### src/rtl/pipe_reg.sv
// Valid/ready pipeline register with optional two-entry skid buffer.
// Define PIPE_REG_SKID_EN for the skid build (registered in_ready); default is a single-entry stage.
module pipe_reg #(
  parameter int unsigned      WIDTH     = 16,
  parameter logic [WIDTH-1:0] RESET_VAL = {WIDTH{1'b0}}
) (
  input  logic             clk,
  input  logic             reset,
  input  logic             flush,
  input  logic             in_valid,
  output logic             in_ready,
  input  logic [WIDTH-1:0] in_data,
  output logic             out_valid,
  input  logic             out_ready,
  output logic [WIDTH-1:0] out_data,
  output logic [1:0]       occupancy
);

  // State encoding doubles as the beat count
  localparam logic [1:0] S_EMPTY = 2'd0;
  localparam logic [1:0] S_ONE   = 2'd1;
`ifdef PIPE_REG_SKID_EN
  localparam logic [1:0] S_FULL  = 2'd2;
`endif

  logic [1:0]       state;
  logic [1:0]       state_nxt;
  logic [WIDTH-1:0] main_q;
  logic [WIDTH-1:0] main_nxt;
  logic             out_valid_q;
  logic [1:0]       occupancy_q;
  logic             accept;
  logic             fire;

`ifdef PIPE_REG_SKID_EN
  logic [WIDTH-1:0] skid_q;
  logic [WIDTH-1:0] skid_nxt;
  logic             in_ready_q;

  assign in_ready = in_ready_q;
`else
  // Single-entry stage can take a beat whenever the held one leaves this cycle
  assign in_ready = (!out_valid_q || out_ready) && !reset;
`endif

  assign accept    = in_valid && in_ready;
  assign fire      = out_valid_q && out_ready;
  assign out_valid = out_valid_q;
  assign out_data  = main_q;
  assign occupancy = occupancy_q;

  // Next-state and datapath selection; flush wins over any handshake
  always_comb begin
    state_nxt = state;
    main_nxt  = main_q;
`ifdef PIPE_REG_SKID_EN
    skid_nxt  = skid_q;
`endif
    if (flush) begin
      state_nxt = S_EMPTY;
    end else begin
      case (state)
        S_EMPTY: begin
          if (accept) begin
            state_nxt = S_ONE;
            main_nxt  = in_data;
          end
        end
        S_ONE: begin
          if (accept && fire) begin
            main_nxt = in_data;
          end else if (fire) begin
            state_nxt = S_EMPTY;
`ifdef PIPE_REG_SKID_EN
          end else if (accept) begin
            state_nxt = S_FULL;
            skid_nxt  = in_data;
`endif
          end
        end
`ifdef PIPE_REG_SKID_EN
        S_FULL: begin
          if (fire) begin
            state_nxt = S_ONE;
            main_nxt  = skid_q;
          end
        end
`endif
        default: state_nxt = S_EMPTY;
      endcase
    end
  end

  // State and output registers
  always_ff @(posedge clk) begin
    if (reset) begin
      state       <= S_EMPTY;
      out_valid_q <= 1'b0;
      occupancy_q <= 2'd0;
      main_q      <= RESET_VAL;
`ifdef PIPE_REG_SKID_EN
      skid_q      <= RESET_VAL;
      in_ready_q  <= 1'b0;
`endif
    end else begin
      state       <= state_nxt;
      out_valid_q <= (state_nxt != S_EMPTY);
      occupancy_q <= state_nxt;
      main_q      <= main_nxt;
`ifdef PIPE_REG_SKID_EN
      skid_q      <= skid_nxt;
      in_ready_q  <= (state_nxt != S_FULL);
`endif
    end
  end

endmodule

### config.mk
export PLATFORM = asap7
export DESIGN_NAME = pipe_reg
export DESIGN_NICKNAME = d
export VERILOG_FILES = /design/src/rtl/pipe_reg.sv
export SDC_FILE = /design/constraint.sdc
export NUM_CORES = 1
export LEC_CHECK = 0
export BUFFER_PORTS_ARGS = -buffer_cell BUFx2_ASAP7_75t_R
export CORE_AREA = 1 1 7 7.2
export CORNER = BC
export CTS_CLUSTER_SIZE = 10
export DETAILED_ROUTE_END_ITERATION = 8
export DIE_AREA = 0 0 8 8.2
export GPL_TIMING_DRIVEN = 0
export SLEW_MARGIN = 15
export SYNTH_ARGS = -nofsm -noshare
export SYNTH_HDL_FRONTEND = slang
export SYNTH_SLANG_ARGS = --single-unit
### constraint.sdc
# times in ps, capacitances in fF
create_clock -name clk -period 180 [get_ports clk]
set_clock_uncertainty 5 [all_clocks]
set_input_delay 0 -clock clk [delete_from_list [all_inputs] [get_ports clk]]
set_output_delay 0 -clock clk [all_outputs]
set_load 2 [all_outputs]
==> impl_metrics.json, run 1 <==
{
  "synth_seq_cells": 17,
  "firstDrtPassIters": 2,
  "cts.sinks": 17,
  "reg2regPathDepth": 6,
  "rows": 22,
  "path_delay_family": "buffers and inverters",
  "p_leak_nw": 12.1,
  "ant_nets": 0,
  "power_mw": 0.347,
  "cp_max_fo": 10,
  "synthCells": 99,
  "endpoint_kind": "register",
  "busiest_layer": "M2",
  "rsz0062_at_grt": "no",
  "area_growth_pct": 67.4,
  "crit_required_ps": 201,
  "drt-total-wl_um": 281,
  "gr-total-overflow": 0,
  "critPathCapture": "out_data[11]",
  "worstPathCellList": "OR2x2, BUFx2, AND4x1, BUFx2, AO21x2, BUFx2",
  "track_usage_pct": 5.54,
  "use_m2_pct": 11.7,
  "fin_setup_tns_ps": 0,
  "grt_pass1_vias": 1220,
  "max_stage_delay_ps": 46,
  "clk_pin_slew_ps": 23,
  "dieArea_um2": 65.6,
  "r2r-start": "out_valid",
  "htree_levels": 1,
  "dp_hpwl_um": 189,
  "finalCriticalPeriod_ps": 169,
  "core_area_um2": 35.3,
  "grt_first_pass_wirelength_um": 487,
  "final_nets": 211,
  "slew_viol_final": 0,
  "crit_arrival_ps": 191,
  "vias_per_cell": 4.88,
  "crit_path_start": "out_valid",
  "slew_headroom_pct": 86.7,
  "min_path_cells": 3,
  "clockBufferDepth": 2,
  "worstSetupPathType": "register to register",
  "hp-class": "primary input to register",
  "num_io_pins": 41,
  "hold_violations": 0,
  "p_per_area_nw_per_um2": 17500,
  "cts_made_buffers": 3,
  "start_util_pct": 33.7,
  "insertedDiodeCount": 0,
  "syn_avg_cell_area_um2": 0.120,
  "clock.fmax_ghz": 5.90,
  "crit_cells": 6,
  "cap_violations": 0,
  "gp_congestion": 0.481,
  "outcome": "completed",
  "die_h_um": 8.20,
  "final.period_utilization_pct": 94.1,
  "finalSetupViolCount": 0,
  "ys_seq_area_share_pct": 41.7,
  "final_core_util_pct": 56.4,
  "r2r_slack_ps": 11,
  "m4_usage_pct": 2.33,
  "root_buffer": "BUFx2",
  "insertion_delay_ps": 32,
  "route.detailed.drc": 0,
  "post_cts_resized": 0,
  "netlist_area_um2": 11.9,
  "m3_usage_pct": 10.9,
  "grt_max_degree": 11,
  "cts_tree": "done",
  "drt-initial-drc-count": 23,
  "synth_cell_types": 14,
  "slowest_stage": "DFFHQNx1",
  "crit_top_cell": "BUFx2",
  "layout-drive-gt1-share_pct": 60.3,
  "synth_nets": 120,
  "via_count": 1137,
  "portBuffers": 37,
  "ys_warn_count": 1,
  "tightest_slew_ps": 42.6,
  "peakVddDrop_mv": 4.46,
  "fp.dieW_um": 8,
  "crit_buf_inv": 3,
  "wire_per_inst_um": 1.21,
  "start_kind": "register",
  "timing.rr.end": "out_data[11]"
}
layout by cell type, fill, tap and decap left out, types with 3 or more instances in the layout:
| cell type | netlist | routed |
|---|---|---|
| BUFx6f | 3 | 3 |
| AO21x1 | 6 | 6 |
| DFFHQNx1 | 17 | 17 |
| AO21x2 | 10 | 10 |
| AND4x1 | 16 | 16 |
| NOR2x1 | 18 | 18 |
| INVx1 | 17 | 17 |
| BUFx2 | 6 | 95 |
cells by family after synthesis:
group / count (synthesis) / synth area share, %
compound gates: 17 / 13.9
simple gates: 37 / 29.9
flops: 17 / 41.7
buf+inv: 27 / 14.1
other cells: 1 / 0.368
per-stage QoR:
stage / cells / hold slack [ps] / area, um^2 / setup slack (ps)
after CTS: 233 / 0.0620 / 19.9 / 11.4
after detailed placement: 180 / 18.7 / 15.9 / 29.0
after global placement: 180 / 18.4 / 15.9 / 29.3
after floorplan: 99 / 6.38 / 11.9 / 36.4
after global routing: 233 / 0.690 / 19.9 / 5.00
final: 233 / 0.658 / 19.9 / 10.6
synth_stat cells:
cell	instances	area share, %
NOR2x1	18	13
DFFHQNx1	17	42
INVx1	17	6.3
AND4x1	16	14
AO21x2	10	8.6
AO21x1	6	4.4
BUFx2	6	3.7
BUFx6f	3	3.7
INVx2	1	0.49
NOR2x2	1	1.2
OA21x2	1	0.86
OR2x2	1	0.74
OR4x2	1	0.98
TIELOx1	1	0.37
worst min-delay path, cell delays in order:
cell and delay, ps:
BUFx6f 11, BUFx2 21, OA21x2 19
how the worst min path moves through the flow:
stage                start           end  slack, ps
2_1_floorplan  in_data[10]  out_data[10]          6
3_3_place_gp    in_data[8]   out_data[8]         18
3_5_place_dp    in_data[8]   out_data[8]         19
4_1_cts           in_valid     out_valid       0.06
5_1_grt           in_valid     out_valid        0.7
6_report          in_valid     out_valid        0.7
layout make-up:
cell class | count | area, um^2
Buffer | 9 | 0.875
Clock buffer | 4 | 0.452
Fill cell | 212 | 15.4
Inverter | 18 | 0.802
Multi-Input combinational cell | 54 | 5.21
Sequential cell | 17 | 4.96
Tap cell | 44 | 1.28
Tie cell | 1 | 0.0437
Timing Repair Buffer | 86 | 6.27
state kept, by name, indices dropped and copies added, names as in the netlist:
register,cells
out_data,16
out_valid,1
metal layers:
metal | wire length, um | up-vias | part of all wire [%]
M3 | 127 | 60 | 45
M1 | - | 498 | -
M4 | 24 | 15 | 8.5
M2 | 114 | 564 | 41
M6 | 0 | 0 | 0
M5 | 14 | 0 | 5.0
M7 | 0 | - | 0
report_power, final:
group | switching [mW] | total, mW | leakage (nW) | internal (mW)
clock network | 0.0472 | 0.107 | 0.359 | 0.0600
logic | 0.0342 | 0.0825 | 8.94 | 0.0483
registers | 0.00575 | 0.158 | 2.77 | 0.152
total | 0.0871 | 0.347 | 12.1 | 0.260
timing repair:
| item | 4_1_cts | 5_1_grt |
|---|---|---|
| hold endpoints to repair | 17 | 0 |
| setup buffers | 0 | 0 |
| hold buffers | 49 | 0 |
| setup endpoints to repair | 0 | 0 |
(Power assumes the default switching activity.)
==> run 2: changes to the inputs <==
Settings changed: CTS_BUF_LIST set to BUFx16f_ASAP7_75t_R.
Clock period 180 ps to 150 ps, I/O delays scaled along.
==> run 2 against run 1 <==
  * Register-to-register slack got worse by 3 ps
  * Utilization fell by 3.3 points
  * Clock power rose by 140%
  * Via count fell by 11%
  * Largest cell class unchanged
  * Maximum frequency rose by 19%
  * Sequential share of layout area rose by 1.6 points
  * Final cell count fell by 10%
  * Highest routed layer unchanged
  * Power rose by 54%
  * Worst hold slack improved by 1.1 ps
  * Global-route usage fell by 0.34 points
==> impl_metrics.json, run 2 (synthesized netlist as in run 1, its figures left out) <==
{
  "finalCriticalPeriod_ps": 143,
  "clockBufferDepth": 2,
  "vias_per_cell": 4.84,
  "cts.sinks": 17,
  "worstSetupPathType": "register to register",
  "gp_congestion": 0.481,
  "fp.dieW_um": 8,
  "reg2regPathDepth": 4,
  "cp_max_fo": 16,
  "core_area_um2": 35.3,
  "rsz0062_at_grt": "no",
  "grt_max_degree": 11,
  "slew_viol_final": 0,
  "dieArea_um2": 65.6,
  "drt-total-wl_um": 262,
  "hp-class": "primary input to register",
  "route.detailed.drc": 0,
  "start_kind": "register",
  "timing.rr.end": "out_data[8]",
  "hold_violations": 0,
  "tightest_slew_ps": 43.6,
  "start_util_pct": 33.7,
  "r2r-start": "out_valid",
  "wire_per_inst_um": 1.25,
  "min_path_cells": 4,
  "layout_commonest_cell": "BUFx2",
  "crit_path_start": "out_valid",
  "r2r_slack_ps": 7,
  "outcome": "completed",
  "crit_required_ps": 164,
  "clock.fmax_ghz": 7.00,
  "slew_headroom_pct": 86.4,
  "crit_arrival_ps": 156,
  "grt_first_pass_wirelength_um": 448,
  "final_cell_mix": "BUFx2 (67), NOR2x1 (18), INVx1 (17), DFFHQNx1 (17), AND4x1 (16)",
  "endpoint_kind": "register",
  "die_h_um": 8.20,
  "layout-drive-gt1-share_pct": 54.5,
  "via_count": 1011,
  "num_io_pins": 41,
  "final_nets": 187,
  "drt-initial-drc-count": 14,
  "final.period_utilization_pct": 95.2,
  "track_usage_pct": 5.20,
  "rows": 22,
  "peakVddDrop_mv": 11.7,
  "portBuffers": 37,
  "finalSetupViolCount": 0,
  "holdWs_ps": 1.80,
  "insertedDiodeCount": 0,
  "firstDrtPassIters": 2,
  "root_buffer": "BUFx16f",
  "cts_tree": "done",
  "cts_made_buffers": 3,
  "dp_hpwl_um": 189,
  "post-place-cells": 180,
  "p_per_area_nw_per_um2": 28600,
  "area_growth_pct": 57.5,
  "grt_pass1_vias": 1089,
  "largest_reg_flops": 16,
  "ant_nets": 0,
  "clk_pin_slew_ps": 8,
  "finalNonFillerCells": 209,
  "cap_violations": 0,
  "critPathCapture": "out_data[8]",
  "p_leak_nw": 11.6,
  "insertion_delay_ps": 28,
  "place_area_um2": 15.9,
  "fin_area_um2": 18.7,
  "htree_levels": 1,
  "gr-total-overflow": 0
}
[run 2: changes by cell type in the layout (fill, tap and decap cells not counted), sizes merged]
| cell | change |
|---|---|
| INV | +1 |
| BUF | -25 |
[run 2: metal layers]
layer | vias to the layer above | wire [um] | track usage (%)
M1 | 450 | - | -
M2 | 487 | 108 | 11.1
M3 | 59 | 110 | 9.19
M4 | 15 | 27 | 2.83
M5 | 0 | 14 | 2.58
M6 | 0 | 0 | 0
M7 | - | 0 | 0
[run 2: repair_timing]
item,in CTS,in global routing
hold buffers,25,0
resized for setup,0,0
setup buffers,1,0
pin swaps,1,0
endpoints found under the hold margin,17,0
gates cloned,0,0
endpoints found under the setup margin,10,1
[run 2: where the power goes]
group,leakage (nW),switching [mW],internal [mW]
logic,7.82,0.0378,0.0480
registers,2.77,0.00687,0.186
clock network,1.01,0.0726,0.184
total,11.6,0.117,0.418
[run 2: cell type report]
class / count / area [um^2]
fill: 218 / 16.6
clock inverter: 1 / 0.0583
buffer: 8 / 0.802
inverter: 18 / 0.802
timing repair buffer: 63 / 4.61
clock buffer: 3 / 0.962
sequential: 17 / 4.96
tap: 44 / 1.28
tie: 1 / 0.0437
multi-input combinational: 54 / 5.21
[run 2: per-stage QoR]
stage                     power [mW]  utilization [%]  setup WS [ps]  setup TNS, ps
after floorplan                0.242                -           6.44              0
after global placement         0.269             45.0         -0.690          -5.31
after detailed placement       0.269             45.0          -1.03          -5.17
after CTS                      0.540             53.3           5.09              0
after global routing           0.547             53.1           4.19              0
final                          0.535             53.1           7.24              0
[run 2: how the worst min path moves through the flow]
stage / start / to / slack (ps)
finish: reset / out_data[9] / 2
floorplan: in_data[10] / out_data[10] / 6
global placement: in_data[8] / out_data[8] / 18
detailed placement: in_data[8] / out_data[8] / 19
CTS: reset / out_data[10] / 1
global route: reset / out_data[5] / 2
[run 2: worst max-delay path: stages (launching register included)]
cell and delay, ps:
DFFHQNx1 42, OR2x2 34, AND4x1 26, BUFx2 13, AO21x1 10
==> run 3: changes to the inputs <==
Settings changed: CAP_MARGIN set to 20, CTS_BUF_LIST BUFx16f_ASAP7_75t_R to unset, PLACE_DENSITY set to 0.68.
==> run 3 against run 2 <==
  * Via count is 12% higher
  * Critical path depth did not move
  * Routed wire length up 6.5%
  * Register-to-register slack worse by 2 ps
  * Global-route usage rose by 0.57 points
  * Sequential power decreased by 2%
  * Sequential cell count is the same
  * Utilization increased by 2.5 points
  * Largest power group is now sequential cells
==> impl_metrics.json, run 3 (synthesized netlist as in run 1, its figures left out) <==
{
  "hp-class": "primary input to register",
  "wl_m2_um": 110,
  "rsz0062_at_grt": "no",
  "largest_reg_flops": 16,
  "dieArea_um2": 65.6,
  "cts_made_buffers": 3,
  "grt_max_degree": 11,
  "post_cts_resized": 0,
  "worstSetupPathType": "register to register",
  "p_per_area_nw_per_um2": 21100,
  "drt-initial-drc-count": 9,
  "rows": 22,
  "cts.sinks": 17,
  "clockBufferDepth": 2,
  "area_growth_pct": 65.0,
  "wire_per_inst_um": 1.22,
  "finalCriticalPeriod_ps": 144,
  "clk_pin_slew_ps": 24,
  "layout-drive-gt1-share_pct": 59.5,
  "grt_first_pass_wirelength_um": 491,
  "ant_nets": 0,
  "tightest_slew_ps": 42.7,
  "htree_levels": 1,
  "endpoint_kind": "register",
  "holdWs_ps": 2.38,
  "track_usage_pct": 5.77,
  "cts_tree": "done",
  "filler_cell_count": 197,
  "portBuffers": 37,
  "hold_violations": 0,
  "insertion_delay_ps": 33,
  "post-place-cells": 180,
  "cp_max_fo": 16,
  "p_sw_share_pct": 24.9,
  "fp.dieW_um": 8,
  "route.detailed.drc": 0,
  "clock.fmax_ghz": 6.92,
  "fin_setup_tns_ps": 0,
  "worstPathCellList": "OR2x2, AND4x1, BUFx2, AO21x1",
  "final.period_utilization_pct": 96.3,
  "gr-total-overflow": 0,
  "num_io_pins": 41,
  "finalNonFillerCells": 229,
  "place_ws_ps": -1.08,
  "final_nets": 207,
  "slew_viol_final": 0,
  "dr_wl_m3_um": 129,
  "fin_ws_ps": 5.52,
  "m4_wirelength_um": 27,
  "max_stage_delay_ps": 46,
  "cap_violations": 0,
  "via_count": 1128,
  "drt-total-wl_um": 279,
  "insertedDiodeCount": 0,
  "place_area_um2": 15.9,
  "multi_input_area_um2": 5.21,
  "final_core_util_pct": 55.6,
  "intPower_mw": 0.311,
  "crit_arrival_ps": 165,
  "seq_area_um2": 4.96,
  "power_frac_clock_pct": 30.7,
  "crit_required_ps": 170,
  "pwr-share-seq_pct": 45.7,
  "peakVddDrop_mv": 7.79,
  "root_buffer": "BUFx2",
  "die_h_um": 8.20,
  "slowest_stage": "DFFHQNx1",
  "start_util_pct": 33.7,
  "comb_power_share_pct": 23.6,
  "p_leak_nw": 11.8,
  "fin_area_um2": 19.6,
  "gp_congestion": 0.505,
  "vias_per_cell": 4.93,
  "power_mw": 0.414,
  "start_kind": "register",
  "slew_headroom_pct": 86.7,
  "grt_pass1_vias": 1213,
  "switchingPower_mw": 0.103,
  "outcome": "completed",
  "final_cell_mix": "BUFx2 (90), NOR2x1 (18), INVx1 (17), DFFHQNx1 (17), AND4x1 (16)",
  "finalSetupViolCount": 0,
  "core_area_um2": 35.3,
  "dp_hpwl_um": 192,
  "layout_commonest_cell": "BUFx2",
  "firstDrtPassIters": 2
}
==> run 3: path summary, 6_finish.rpt <==
check / from / end / slack, ps / cells after the start
worst max-delay path: out_valid / out_data[5] / 6 / 4
worst min-delay path: flush / out_data[11] / 2 / 4
worst max register to register: out_valid / out_data[5] / 6 / 4
worst min register to register: out_data[6] / out_data[6] / 46 / 2
==> run 3: final cells by class <==
cell class,instances,share of cell area (%)
tap,44,6.54
multi-input combinational,54,26.5
sequential,17,25.3
timing repair buffer,83,30.9
tie,1,0.223
inverter,18,4.09
clock buffer,4,2.30
buffer,8,4.09
==> run 3: critical path, delay by kind of cell, from the launching register on <==
family,cells,cell delay (ps)
DFF,1,46
and+or+nand+nor,2,59
buffers and inverters,1,13
AOI/OAI and AO/OA,1,11
==> run 3: routing by layer <==
metal,part of all wire [%],global-route usage (%)
M2,39,11.3
M3,46,11.9
M4,9.7,2.70
M5,3.9,2.25
M6,0,0
M7,0,0
==> run 3: what timing repair did <==
action	4_1_cts	5_1_grt
endpoints found under the setup margin	4	4
endpoints found under the hold margin	17	0
hold buffers	45	0
pin swaps	1	0
setup buffers	1	0
==> run 3: power by group through the flow <==
stage	combinational, mW	clock (mW)	sequential (mW)
floorplan	0.0468	0	0.195
global placement	0.0730	0	0.196
detailed placement	0.0733	0	0.196
CTS	0.0981	0.127	0.189
global route	0.102	0.132	0.190
finish	0.0976	0.127	0.189
